===== src/rtl/systolic_coef_loader.sv =====
// systolic_coef_loader
// Load sequencer for a systolic FIR: streams a coefficient set from an
// external synchronous memory into the filter's coefficient chain. It blocks
// and counts input samples while busy and forwards samples when idle.
// Build option: define SYSTOLIC_COEF_FLUSH_EN to add a FLUSH phase. This phase
// pushes CoeffCount zero samples after each load to clear the filter's delay line.

module systolic_coef_loader #(
  parameter int CoeffCount = 16,
  parameter int CoeffWidth = 18,
  parameter int DataWidth  = 18,
  parameter int BankBits   = 1
) (
  input  logic                                   Clk_i,
  input  logic                                   Rst_i,
  input  logic                                   Load_i,
  input  logic [BankBits-1:0]                    BankSel_i,
  output logic [BankBits+$clog2(CoeffCount)-1:0] CoeffAddr_o,
  input  logic [CoeffWidth-1:0]                  CoeffData_i,
  output logic [CoeffWidth-1:0]                  CoeffData_o,
  output logic                                   CoeffShift_o,
  input  logic [DataWidth-1:0]                   Data_i,
  input  logic                                   DataNd_i,
  output logic [DataWidth-1:0]                   FilterData_o,
  output logic                                   FilterDataNd_o,
  output logic                                   Busy_o,
  output logic                                   Done_o,
  output logic [BankBits-1:0]                    ActiveBank_o,
  output logic [15:0]                            DropCount_o
);

  localparam int                 IdxBits = $clog2(CoeffCount);
  localparam logic [IdxBits-1:0] LastIdx = IdxBits'(CoeffCount - 1);

  localparam logic [1:0] ST_IDLE  = 2'd0;
  localparam logic [1:0] ST_LOAD  = 2'd1;
`ifdef SYSTOLIC_COEF_FLUSH_EN
  localparam logic [1:0] ST_FLUSH = 2'd2;
`endif

  logic [1:0]           state_q,       state_d;
  logic [IdxBits-1:0]   idx_q,         idx_d;        // address index, reused as flush counter
  logic [BankBits-1:0]  bank_q,        bank_d;       // bank being loaded
  logic                 addr_vld_q,    addr_vld_d;   // CoeffAddr_o carries a live address
  logic                 shift_q,       shift_d;      // read data for last address is valid
  logic                 pending_q,     pending_d;    // one-deep queued load request
  logic                 done_q,        done_d;
  logic [BankBits-1:0]  active_bank_q, active_bank_d;
  logic [DataWidth-1:0] fdata_q,       fdata_d;
  logic                 fnd_q,         fnd_d;
  logic [15:0]          drop_q,        drop_d;

  logic busy;
  assign busy = (state_q != ST_IDLE);

  // Next-state logic: sequencing, pass-through, pending request, drop counter.
  always_comb begin
    // NOTE: every signal gets a default first, so no latch can be inferred.
    state_d       = state_q;
    idx_d         = idx_q;
    bank_d        = bank_q;
    addr_vld_d    = addr_vld_q;
    shift_d       = addr_vld_q;  // memory read latency is one cycle
    pending_d     = pending_q;
    done_d        = 1'b0;
    active_bank_d = active_bank_q;
    fdata_d       = fdata_q;
    fnd_d         = 1'b0;
    drop_d        = drop_q;

    unique case (state_q)
      ST_IDLE: begin
        fdata_d = Data_i;
        fnd_d   = DataNd_i;
        if (Load_i || pending_q) begin
          state_d    = ST_LOAD;
          bank_d     = BankSel_i;
          idx_d      = '0;
          addr_vld_d = 1'b1;
          pending_d  = 1'b0;
        end
      end

      ST_LOAD: begin
        if (Load_i) pending_d = 1'b1;
        if (addr_vld_q) begin
          if (idx_q == LastIdx) addr_vld_d = 1'b0;
          else                  idx_d      = idx_q + 1'b1;
        end else if (shift_q) begin
          // Last coefficient is being shifted this cycle.
`ifdef SYSTOLIC_COEF_FLUSH_EN
          state_d = ST_FLUSH;
          idx_d   = '0;
          fdata_d = '0;
          fnd_d   = 1'b1;
`else
          state_d       = ST_IDLE;
          done_d        = 1'b1;
          active_bank_d = bank_q;
`endif
        end
      end

`ifdef SYSTOLIC_COEF_FLUSH_EN
      ST_FLUSH: begin
        if (Load_i) pending_d = 1'b1;
        fdata_d = '0;
        if (idx_q == LastIdx) begin
          state_d       = ST_IDLE;
          done_d        = 1'b1;
          active_bank_d = bank_q;
        end else begin
          idx_d = idx_q + 1'b1;
          fnd_d = 1'b1;
        end
      end
`endif

      default: state_d = ST_IDLE;
    endcase

    if (busy && DataNd_i && (drop_q != 16'hFFFF)) drop_d = drop_q + 16'd1;
  end

  // State registers with synchronous active-high reset.
  always_ff @(posedge Clk_i) begin
    // NOTE: non-blocking assignments make every register update from pre-edge values.
    if (Rst_i) begin
      state_q       <= ST_IDLE;
      idx_q         <= '0;
      bank_q        <= '0;
      addr_vld_q    <= 1'b0;
      shift_q       <= 1'b0;
      pending_q     <= 1'b0;
      done_q        <= 1'b0;
      active_bank_q <= '0;
      fdata_q       <= '0;
      fnd_q         <= 1'b0;
      drop_q        <= '0;
    end else begin
      state_q       <= state_d;
      idx_q         <= idx_d;
      bank_q        <= bank_d;
      addr_vld_q    <= addr_vld_d;
      shift_q       <= shift_d;
      pending_q     <= pending_d;
      done_q        <= done_d;
      active_bank_q <= active_bank_d;
      fdata_q       <= fdata_d;
      fnd_q         <= fnd_d;
      drop_q        <= drop_d;
    end
  end

  assign CoeffAddr_o    = {bank_q, idx_q};
  assign CoeffData_o    = CoeffData_i;  // qualified downstream by CoeffShift_o
  assign CoeffShift_o   = shift_q;
  assign FilterData_o   = fdata_q;
  assign FilterDataNd_o = fnd_q;
  assign Busy_o         = busy;
  assign Done_o         = done_q;
  assign ActiveBank_o   = active_bank_q;
  assign DropCount_o    = drop_q;

endmodule


===== config.mk =====
export PLATFORM = asap7
export DESIGN_NAME = systolic_coef_loader
export DESIGN_NICKNAME = d
export VERILOG_FILES = /design/src/rtl/systolic_coef_loader.sv
export SDC_FILE = /design/constraint.sdc
export NUM_CORES = 1
export LEC_CHECK = 0
export ABC_AREA = 0
export ABC_CLOCK_PERIOD_IN_PS = 296
export BUFFER_PORTS_ARGS = -buffer_cell BUFx2_ASAP7_75t_R
export CORE_ASPECT_RATIO = 2
export CORE_UTILIZATION = 30
export CORNER = TC
export CTS_CLUSTER_DIAMETER = 30
export DETAILED_ROUTE_END_ITERATION = 12
export PLACE_DENSITY = 0.54
export SETUP_SLACK_MARGIN = 50.0
export SLEW_MARGIN = 15
export SYNTH_ARGS = -nofsm -noshare
export SYNTH_HDL_FRONTEND = slang
export SYNTH_SLANG_ARGS = --single-unit
export TNS_END_PERCENT = 100

===== constraint.sdc =====
# times in ps, capacitances in fF
create_clock -name Clk_i -period 296 [get_ports Clk_i]
set_input_delay 14.8 -clock Clk_i [delete_from_list [all_inputs] [get_ports Clk_i]]
set_output_delay 14.8 -clock Clk_i [all_outputs]
set_load 3 [all_outputs]

==> results of run 1 <==
==> synth_stat cells <==
master    number
OAI22x1        1
NOR3x1         3
AOI221x1       1
INVx1         52
NOR2x1        10
OA21x2         4
OA211x2       21
OR5x1          5
AO221x1        1
AOI211x1       3
AND2x2         1
BUFx2         33
AO21x1         6
NAND3x1        3
OA31x2         2
AND3x2         1
AND5x1         3
NAND2x1       22
AO31x2         1
AOI21x1        6
OR3x1         12
OR4x1          9
OAI21x1        4
AND3x1         9
DFFHQNx1      46
AO21x2         1
AND4x1         5
OR4x2          1
==> kinds of logic (layout without fill, tap and decap cells) <==
kind of cell,Yosys count,in the layout,synth area share
AO/OA/AOI/OAI,51,51,0.194
AND/OR/NAND/NOR,84,84,0.253
buffers and inverters,85,184,0.143
flip-flops,46,46,0.410
==> critical path, cell delays in order, from the launching register on <==
cell and delay, ps:
DFFHQNx1 69, OR4x1 50, OR4x1 57, NAND3x1 28
AND3x1 28
==> repair_timing <==
item	4_1_cts	5_1_grt
setup buffers	11	6
hold endpoints to repair	20	7
setup endpoints to repair	12	6
gates resized for setup	3	1
hold buffers	20	7
cloned	0	0
pin swaps	3	3
==> power by group <==
group,total (uW),internal [uW],switching (uW)
clock,119,59.0,59.9
combinational,65.7,31.7,34.0
sequential,199,193,5.99
==> metal layers <==
layer | global-route usage | vias up | routed length (um)
M1 | - | 1074 | -
M2 | 0.0957 | 1367 | 238
M3 | 0.144 | 118 | 438
M4 | 0.0198 | 57 | 51
M5 | 0.0240 | 8 | 36
M6 | 0.00165 | 0 | 1
M7 | 0 | - | 0
==> path summary, 6_finish.rpt <==
path,end,cells after the start
min,FilterData_o[7],3
max,DropCount_o[3],4
min reg2reg,Done_o,2
max reg2reg,DropCount_o[3],4
==> stage by stage <==
| stage | hold WS (ps) | std cells | util | worst slack [ps] | power [uW] |
|---|---|---|---|---|---|
| global placement | 29.7 | 422 | 0.370 | 35.0 | 265 |
| detailed placement | 29.7 | 422 | 0.370 | 29.2 | 265 |
| floorplan | 18.1 | 266 | - | 38.3 | 254 |
| global route | 0.168 | 473 | 0.412 | 47.4 | 395 |
| finish | 2.13 | 473 | 0.412 | 52.5 | 384 |
| CTS | 0.345 | 460 | 0.402 | 48.1 | 386 |
==> cell type report <==
cell class	count	area, sq um	area share
Tap cell	108	3.15	0.0714
Multi-Input combinational cell	135	14.6	0.332
Timing Repair Buffer	125	9.70	0.220
Sequential cell	46	13.4	0.304
Inverter	52	2.30	0.0522
Clock buffer	7	0.919	0.0208
==> flow_summary.ini, run 1 <==
[yosys]
netlist_instances = 266
syn_nets = 307
synthDistinctLibCells = 28
synth_top_cell_area_share = 0.410
post_synth.cell_area_avg_sq_um = 0.123
synth_largest_area_cell = DFFHQNx1
synth_area_sq_um = 32.7
ys_seq_elements = 46
synth_warnings = 1
synthTopCellsByArea = DFFHQNx1 41%, OA211x2 7.5%, BUFx2 7.4%
synth-seq-area-share = 0.410

[sta]
fin_setup_tns_ps = 0
grt_setup_unrepaired = true
timing.final.crit_share = 0.823
clock_skew_ps = 3.72
drv_slew = 0
worst_slew_pin_tran_ps = 136
setup-violations-final = 0
relSlewSlack = 0.574
min_period_ps = 244
maxClockFrequency_mhz = 4110
final_count_of_hold_timing_violations = 0

[routing]
via_total_after_detailed_routing = 2624
routed_wirelength_um = 765
route.detailed.drc = 0
avgRoutedWirePerCell_um = 1.62
drt.antenna.violating_nets = 0
routed_via_density = 5.55
first_iter_violations = 40
number_of_optimization_iterations_in_the_first_detailed_route_pass = 3

[worst_hold_path]
hold_class = input pin to flop
hold_path.startpoint = Data_i[7]

[placement]
placer_congestion_estimate = 0.520
port_buffers = 66
area_post_placement_sq_um = 39.6
dp.final_hpwl_um = 569

[critical_path]
slack_of_the_worst_reg_to_reg_path_ps = 52
rr_startpoint = DropCount_o[10]
end_kind = flop
worst-endpoint-arrival_ps = 290
start_kind = flop
timing.critical_path.required_ps = 342
crit_path_max_fo = 5
startpoint = DropCount_o[10]
worstSetupPathType = flop to flop

[global_route]
via_count_of_the_first_global_routing_pass = 2582
grt_usage = 0.0595
grt_pass1_wl_um = 1190
grt_max_degree = 35
grt.overflow.total = 0

[layout]
drive_above_1_share = 0.458
stdcell_area_sq_um = 44.1
fill_cells = 548
fin_nets = 406
area.growth.synth_to_final_pct = 34.9
layout.cells.most_common = BUFx2
largest_register_ff_count = 18
layout_common_cells = 93 x BUFx2, 51 x INVx1, 46 x DFFHQNx1, 31 x BUFx3, 22 x NAND2x1
antenna_cells = 0

[clock_tree]
numClockSinks = 46
clock_path_buffers = 2
clock-root-buffer = BUFx4
tritoncts.num_buffers = 5
clk_latency_ps = 58
tritoncts = done
cts_htree_levels = 2
cts.clk_slew.worst_paths_ps = 27

[floorplanning]
area_of_the_core_sq_um = 107
die_span_in_y_um = 16.8
ioPinCount = 103
initial_core_utilization = 0.305
placement_rows = 54
die_area_sq_um = 157
die_w_um = 9.38

[power]
power_density_over_the_cells_nw_per_um2 = 8690
total_leakage_power_uw = 0.0395
vdd.ir_drop.worst_mv = 2.41

[run_status]
outcome = complete, no violations

[job]
timing.max_cap.violations = 0
No activity file was read; power rests on OpenSTA's default activity.
==> inputs of run 2 (changes only) <==
Settings changed: ABC_CLOCK_PERIOD_IN_PS 296 to 250.
Clock period 296 ps to 250 ps, I/O delays scaled along.
==> run 2 against run 1 <==
Routed wire length rose by 4.2%. Worst setup slack got worse by 42 ps. Final cell count rose by 6.1%. Sequential cell count did not move. Via count rose by 3.9%. Die area did not move. Sequential power rose by 19%. Clock power rose by 46%. Combinational power rose by 54%. Critical path type unchanged.
==> flow_summary.ini, run 2 (synthesized netlist as in run 1, its figures left out) <==
[placement]
placer_congestion_estimate = 0.522
dpl_worst_slack_ps = 9.38
dp.final_hpwl_um = 567
dp.cells = 436
port_buffers = 66

[layout]
fin_nets = 434
antenna_cells = 0
largest_register_ff_count = 18
layout.cells.most_common = BUFx2
layout_common_cells = 102 x BUFx2, 47 x INVx1, 46 x DFFHQNx1, 36 x BUFx3, 21 x OA211x2
final_core_utilization = 0.456
layoutNonFillerInstCount = 502
area.growth.synth_to_final_pct = 49.4
drive_above_1_share = 0.536

[run_status]
outcome = complete, no violations

[clock_tree]
cts.clk_slew.worst_paths_ps = 29
cts_htree_levels = 2
clock_path_buffers = 2
clock-root-buffer = BUFx4
tritoncts.num_buffers = 5
clk_latency_ps = 59
tritoncts = done
numClockSinks = 46

[power]
total_leakage_power_uw = 0.0465
power_density_over_the_cells_nw_per_um2 = 10500
vdd.ir_drop.worst_mv = 3.37

[sta]
relSlewSlack = 0.836
final_count_of_hold_timing_violations = 0
worst_slew_pin_tran_ps = 52.4
fin_setup_tns_ps = 0
min_period_ps = 240
grt_setup_unrepaired = true
setup-violations-final = 0
drv_slew = 0
maxClockFrequency_mhz = 4170
clock_skew_ps = 3.71
timing.final.crit_share = 0.959
timing.final.ws_setup_ps = 10.3
hold_ws_ps = 2.16

[global_route]
grt.overflow.total = 0
grt_pass1_wl_um = 1260
via_count_of_the_first_global_routing_pass = 2737
grt_usage = 0.0631
grt_max_degree = 19

[routing]
route.detailed.drc = 0
routed_wirelength_um = 797
via_total_after_detailed_routing = 2726
first_iter_violations = 49
number_of_optimization_iterations_in_the_first_detailed_route_pass = 4
avgRoutedWirePerCell_um = 1.59
drt.antenna.violating_nets = 0
routed_via_density = 5.43

[critical_path]
worst-endpoint-arrival_ps = 289
critPathMaxStageDelay_ps = 58
critical_path_cell_sequence = OR5x1 > OR4x2 > BUFx3 > OAI21x1 > AND3x1
end_kind = flop
worstSetupPathType = flop to flop
reg2regPathDepth = 5
crit_path_max_fo = 5
timing.critical_path.slowest_stage_cell = OR5x1
start_kind = flop
timing.critical_path.required_ps = 299

[floorplanning]
ioPinCount = 103
die_area_sq_um = 157
die_w_um = 9.38
die_span_in_y_um = 16.8
initial_core_utilization = 0.305
area_of_the_core_sq_um = 107
placement_rows = 54

[worst_hold_path]
worstHoldPathCells = 3
hold_class = input pin to flop

[job]
timing.max_cap.violations = 0
==> run 2: final timing paths <==
path                   from             end  slack (ps)
min reg2reg    CoeffShift_o          Done_o          58
max reg2reg  DropCount_o[1]  DropCount_o[8]          10
min               BankSel_i          bank_q           2
max          DropCount_o[1]  DropCount_o[8]          10
==> run 2: worst max-delay path, delay by kind of cell, from the launching register on <==
family / cells / cell delay (ps)
flip-flops: 1 / 57
AND/OR/NAND/NOR: 3 / 136
AO/OA/AOI/OAI: 1 / 12
buffers and inverters: 1 / 25
==> run 2: repair_timing <==
| item | 4_1_cts | 5_1_grt |
|---|---|---|
| endpoints found under the setup margin | 21 | 43 |
| hold buffers | 41 | 0 |
| pin swaps | 15 | 19 |
| gates resized for setup | 6 | 36 |
| setup buffers | 10 | 5 |
| endpoints found under the hold margin | 25 | 0 |
| gates cloned | 1 | 1 |
==> run 2: through the flow <==
step	power, uW	instance area [sq um]
final	512	48.8
after global routing	525	48.8
after CTS	502	46.6
after detailed placement	315	41.0
after global placement	315	41.0
after floorplan	301	32.8
==> run 2: final cells by class <==
cell class	count	area, sq um
inverter	52	2.36
timing repair buffer	153	13.2
fill	606	58.2
clock buffer	7	1.15
clock inverter	1	0.102
multi-input combinational	135	15.5
sequential	46	13.4
tap	108	3.15
==> run 2: power by group <==
part	internal (uW)	switching, uW
Clock	95.4	78.3
Sequential	228	8.30
Combinational	54.4	46.8
Total	378	133
==> run 2: layer usage <==
layer / global-route usage / share of wire / wire, um / vias to the layer above
M7: 0 / 0 / 0 / -
M2: 0.105 / 0.31 / 246 / 1393
M5: 0.0266 / 0.048 / 38 / 0
M3: 0.150 / 0.57 / 453 / 135
M4: 0.0206 / 0.073 / 58 / 67
M1: - / - / - / 1131
M6: 0 / 0 / 0 / 0
==> inputs of run 3 (changes only) <==
Settings changed: ABC_CLOCK_PERIOD_IN_PS 250 to 255.
Clock period 250 ps to 255 ps, I/O delays scaled along.
==> run 3 against run 2 <==
Via count increased by 1.5%. Sequential share of layout area grew 0.80 points. Highest routed layer is now M6. Global-route usage about the same. Non-clock buffer count grew 1. Final cell count is 0.20% higher. Power shrank 14%. Worst setup slack gained 3.9 ps. Largest cell class unchanged.
==> flow_summary.ini, run 3 (synthesized netlist as in run 1, its figures left out) <==
[run_status]
outcome = complete, no violations

[routing]
routed_via_density = 5.50
routed_wirelength_um = 803
drt.antenna.violating_nets = 0
first_iter_violations = 44
route.detailed.drc = 0
via_total_after_detailed_routing = 2768
avgRoutedWirePerCell_um = 1.60
number_of_optimization_iterations_in_the_first_detailed_route_pass = 4

[critical_path]
slack_of_the_worst_reg_to_reg_path_ps = 14
critical_path_cell_sequence = OR5x1 > OR4x2 > BUFx3 > OR3x1 > AND3x1
timing.rr.end = DropCount_o[10]
critPathTopFamily = simple AND/OR/NAND/NOR gates
rr_startpoint = DropCount_o[1]
critPathMaxStageDelay_ps = 57
worst-endpoint-arrival_ps = 297
worstSetupPathType = flop to flop
end_kind = flop
crit_path_max_fo = 4
reg2regPathDepth = 5
timing.critical_path.slowest_stage_cell = OR5x1
start_kind = flop
timing.critical_path.required_ps = 311
critical_path_buf_inv_count = 1
startpoint = DropCount_o[1]

[global_route]
grt_max_degree = 20
via_count_of_the_first_global_routing_pass = 2723
grt_usage = 0.0629
grt_pass1_wl_um = 1260
grt.overflow.total = 0

[layout]
fill_cells = 571
layout.cells.most_common = BUFx2
layoutNonFillerInstCount = 503
drive_above_1_share = 0.509
largest_register_ff_count = 18
layout_common_cells = 99 x BUFx2, 47 x INVx1, 46 x DFFHQNx1, 40 x BUFx3, 22 x NAND2x1
fin_nets = 435
antenna_cells = 0
area.growth.synth_to_final_pct = 45.1

[sta]
timing.final.ws_setup_ps = 14.2
clock_skew_ps = 3.89
grt_setup_unrepaired = true
relSlewSlack = 0.716
worst_slew_pin_tran_ps = 91.0
drv_slew = 0
timing.final.crit_share = 0.944
hold_ws_ps = 3.63
setup-violations-final = 0
fin_setup_tns_ps = 0
min_period_ps = 241
final_count_of_hold_timing_violations = 0
maxClockFrequency_mhz = 4150

[worst_hold_path]
hold_path.startpoint = BankSel_i
worstHoldPathCells = 3
worst_hold_path.endpoint = bank_q
hold_class = input pin to flop

[placement]
dp.cells = 436
dp.final_hpwl_um = 578
dpl_worst_slack_ps = 15.1
port_buffers = 66
placer_congestion_estimate = 0.516

[floorplanning]
die_w_um = 9.38
initial_core_utilization = 0.305
ioPinCount = 103
placement_rows = 54
die_span_in_y_um = 16.8
area_of_the_core_sq_um = 107
die_area_sq_um = 157

[clock_tree]
clock-root-buffer = BUFx4
tritoncts = done
numClockSinks = 46
tritoncts.num_buffers = 5
clock_path_buffers = 2
cts.clk_slew.worst_paths_ps = 29
clk_latency_ps = 59
cts_htree_levels = 2

[power]
power_density_over_the_cells_nw_per_um2 = 9280
total_leakage_power_uw = 0.0455
vdd.ir_drop.worst_mv = 2.24

[job]
timing.max_cap.violations = 0
## run 3: changes by cell type in the layout (fill, tap and decap cells not counted), moves of 2 or more
cell     change
NAND2x1      +9
NAND2x2      -9
BUFx3        +4
BUFx2        -3
BUFx12f      -2
BUFx6f       +2
INVx3        +2
## run 3: where the power goes
| group | switching [uW] | internal, uW | leakage, uW | total (uW) |
|---|---|---|---|---|
| sequential | 6.63 | 224 | 0.0103 | 230 |
| clock | 76.8 | 41.6 | 0.000878 | 118 |
| combinational | 43.2 | 48.4 | 0.0343 | 91.7 |
| total | 127 | 314 | 0.0455 | 441 |
## run 3: routing by layer
| metal | share of wire | wire length [um] | track usage |
|---|---|---|---|
| M7 | 0 | 0 | 0 |
| M6 | 0.0025 | 2 | 0.00248 |
| M5 | 0.049 | 39 | 0.0276 |
| M4 | 0.071 | 57 | 0.0193 |
| M3 | 0.56 | 448 | 0.147 |
| M2 | 0.32 | 254 | 0.107 |
## run 3: how the worst max path moves through the flow
stage	to	cells past startpoint
3_3_place_gp	DropCount_o[13]	4
6_report	DropCount_o[10]	5
5_1_grt	DropCount_o[8]	5
2_1_floorplan	DropCount_o[3]	5
4_1_cts	DropCount_o[8]	5
3_5_place_dp	DropCount_o[13]	4
## run 3: worst reg2reg max path: stages, from the launching register on
cell,delay [ps]
DFFHQNx1,57
OR5x1,57
OR4x2,55
BUFx3,25
OR3x1,27
AND3x1,18
## run 3: timing repair
action	4_1_cts	5_1_grt
pin swaps	15	7
cloned	1	0
setup buffers	10	9
setup endpoints to repair	21	27
endpoints found under the hold margin	22	0
hold buffers	39	0
resized for setup	6	28
## run 3: stage by stage
| step | total power, uW | util | area [sq um] |
|---|---|---|---|
| floorplan | 295 | - | 32.8 |
| detailed placement | 309 | 0.382 | 40.9 |
| global route | 454 | 0.443 | 47.5 |
| CTS | 435 | 0.427 | 45.7 |
| finish | 441 | 0.443 | 47.5 |
| global placement | 308 | 0.382 | 40.9 |
## run 3: area by class of cell
type,count,area (sq um),area share
Sequential cell,46,13.4,0.283
Tap cell,108,3.15,0.0664
Clock buffer,5,0.510,0.0108
Inverter,52,2.39,0.0504
Multi-Input combinational cell,135,14.6,0.308
Timing Repair Buffer,154,13.1,0.276
Clock inverter,3,0.248,0.00522
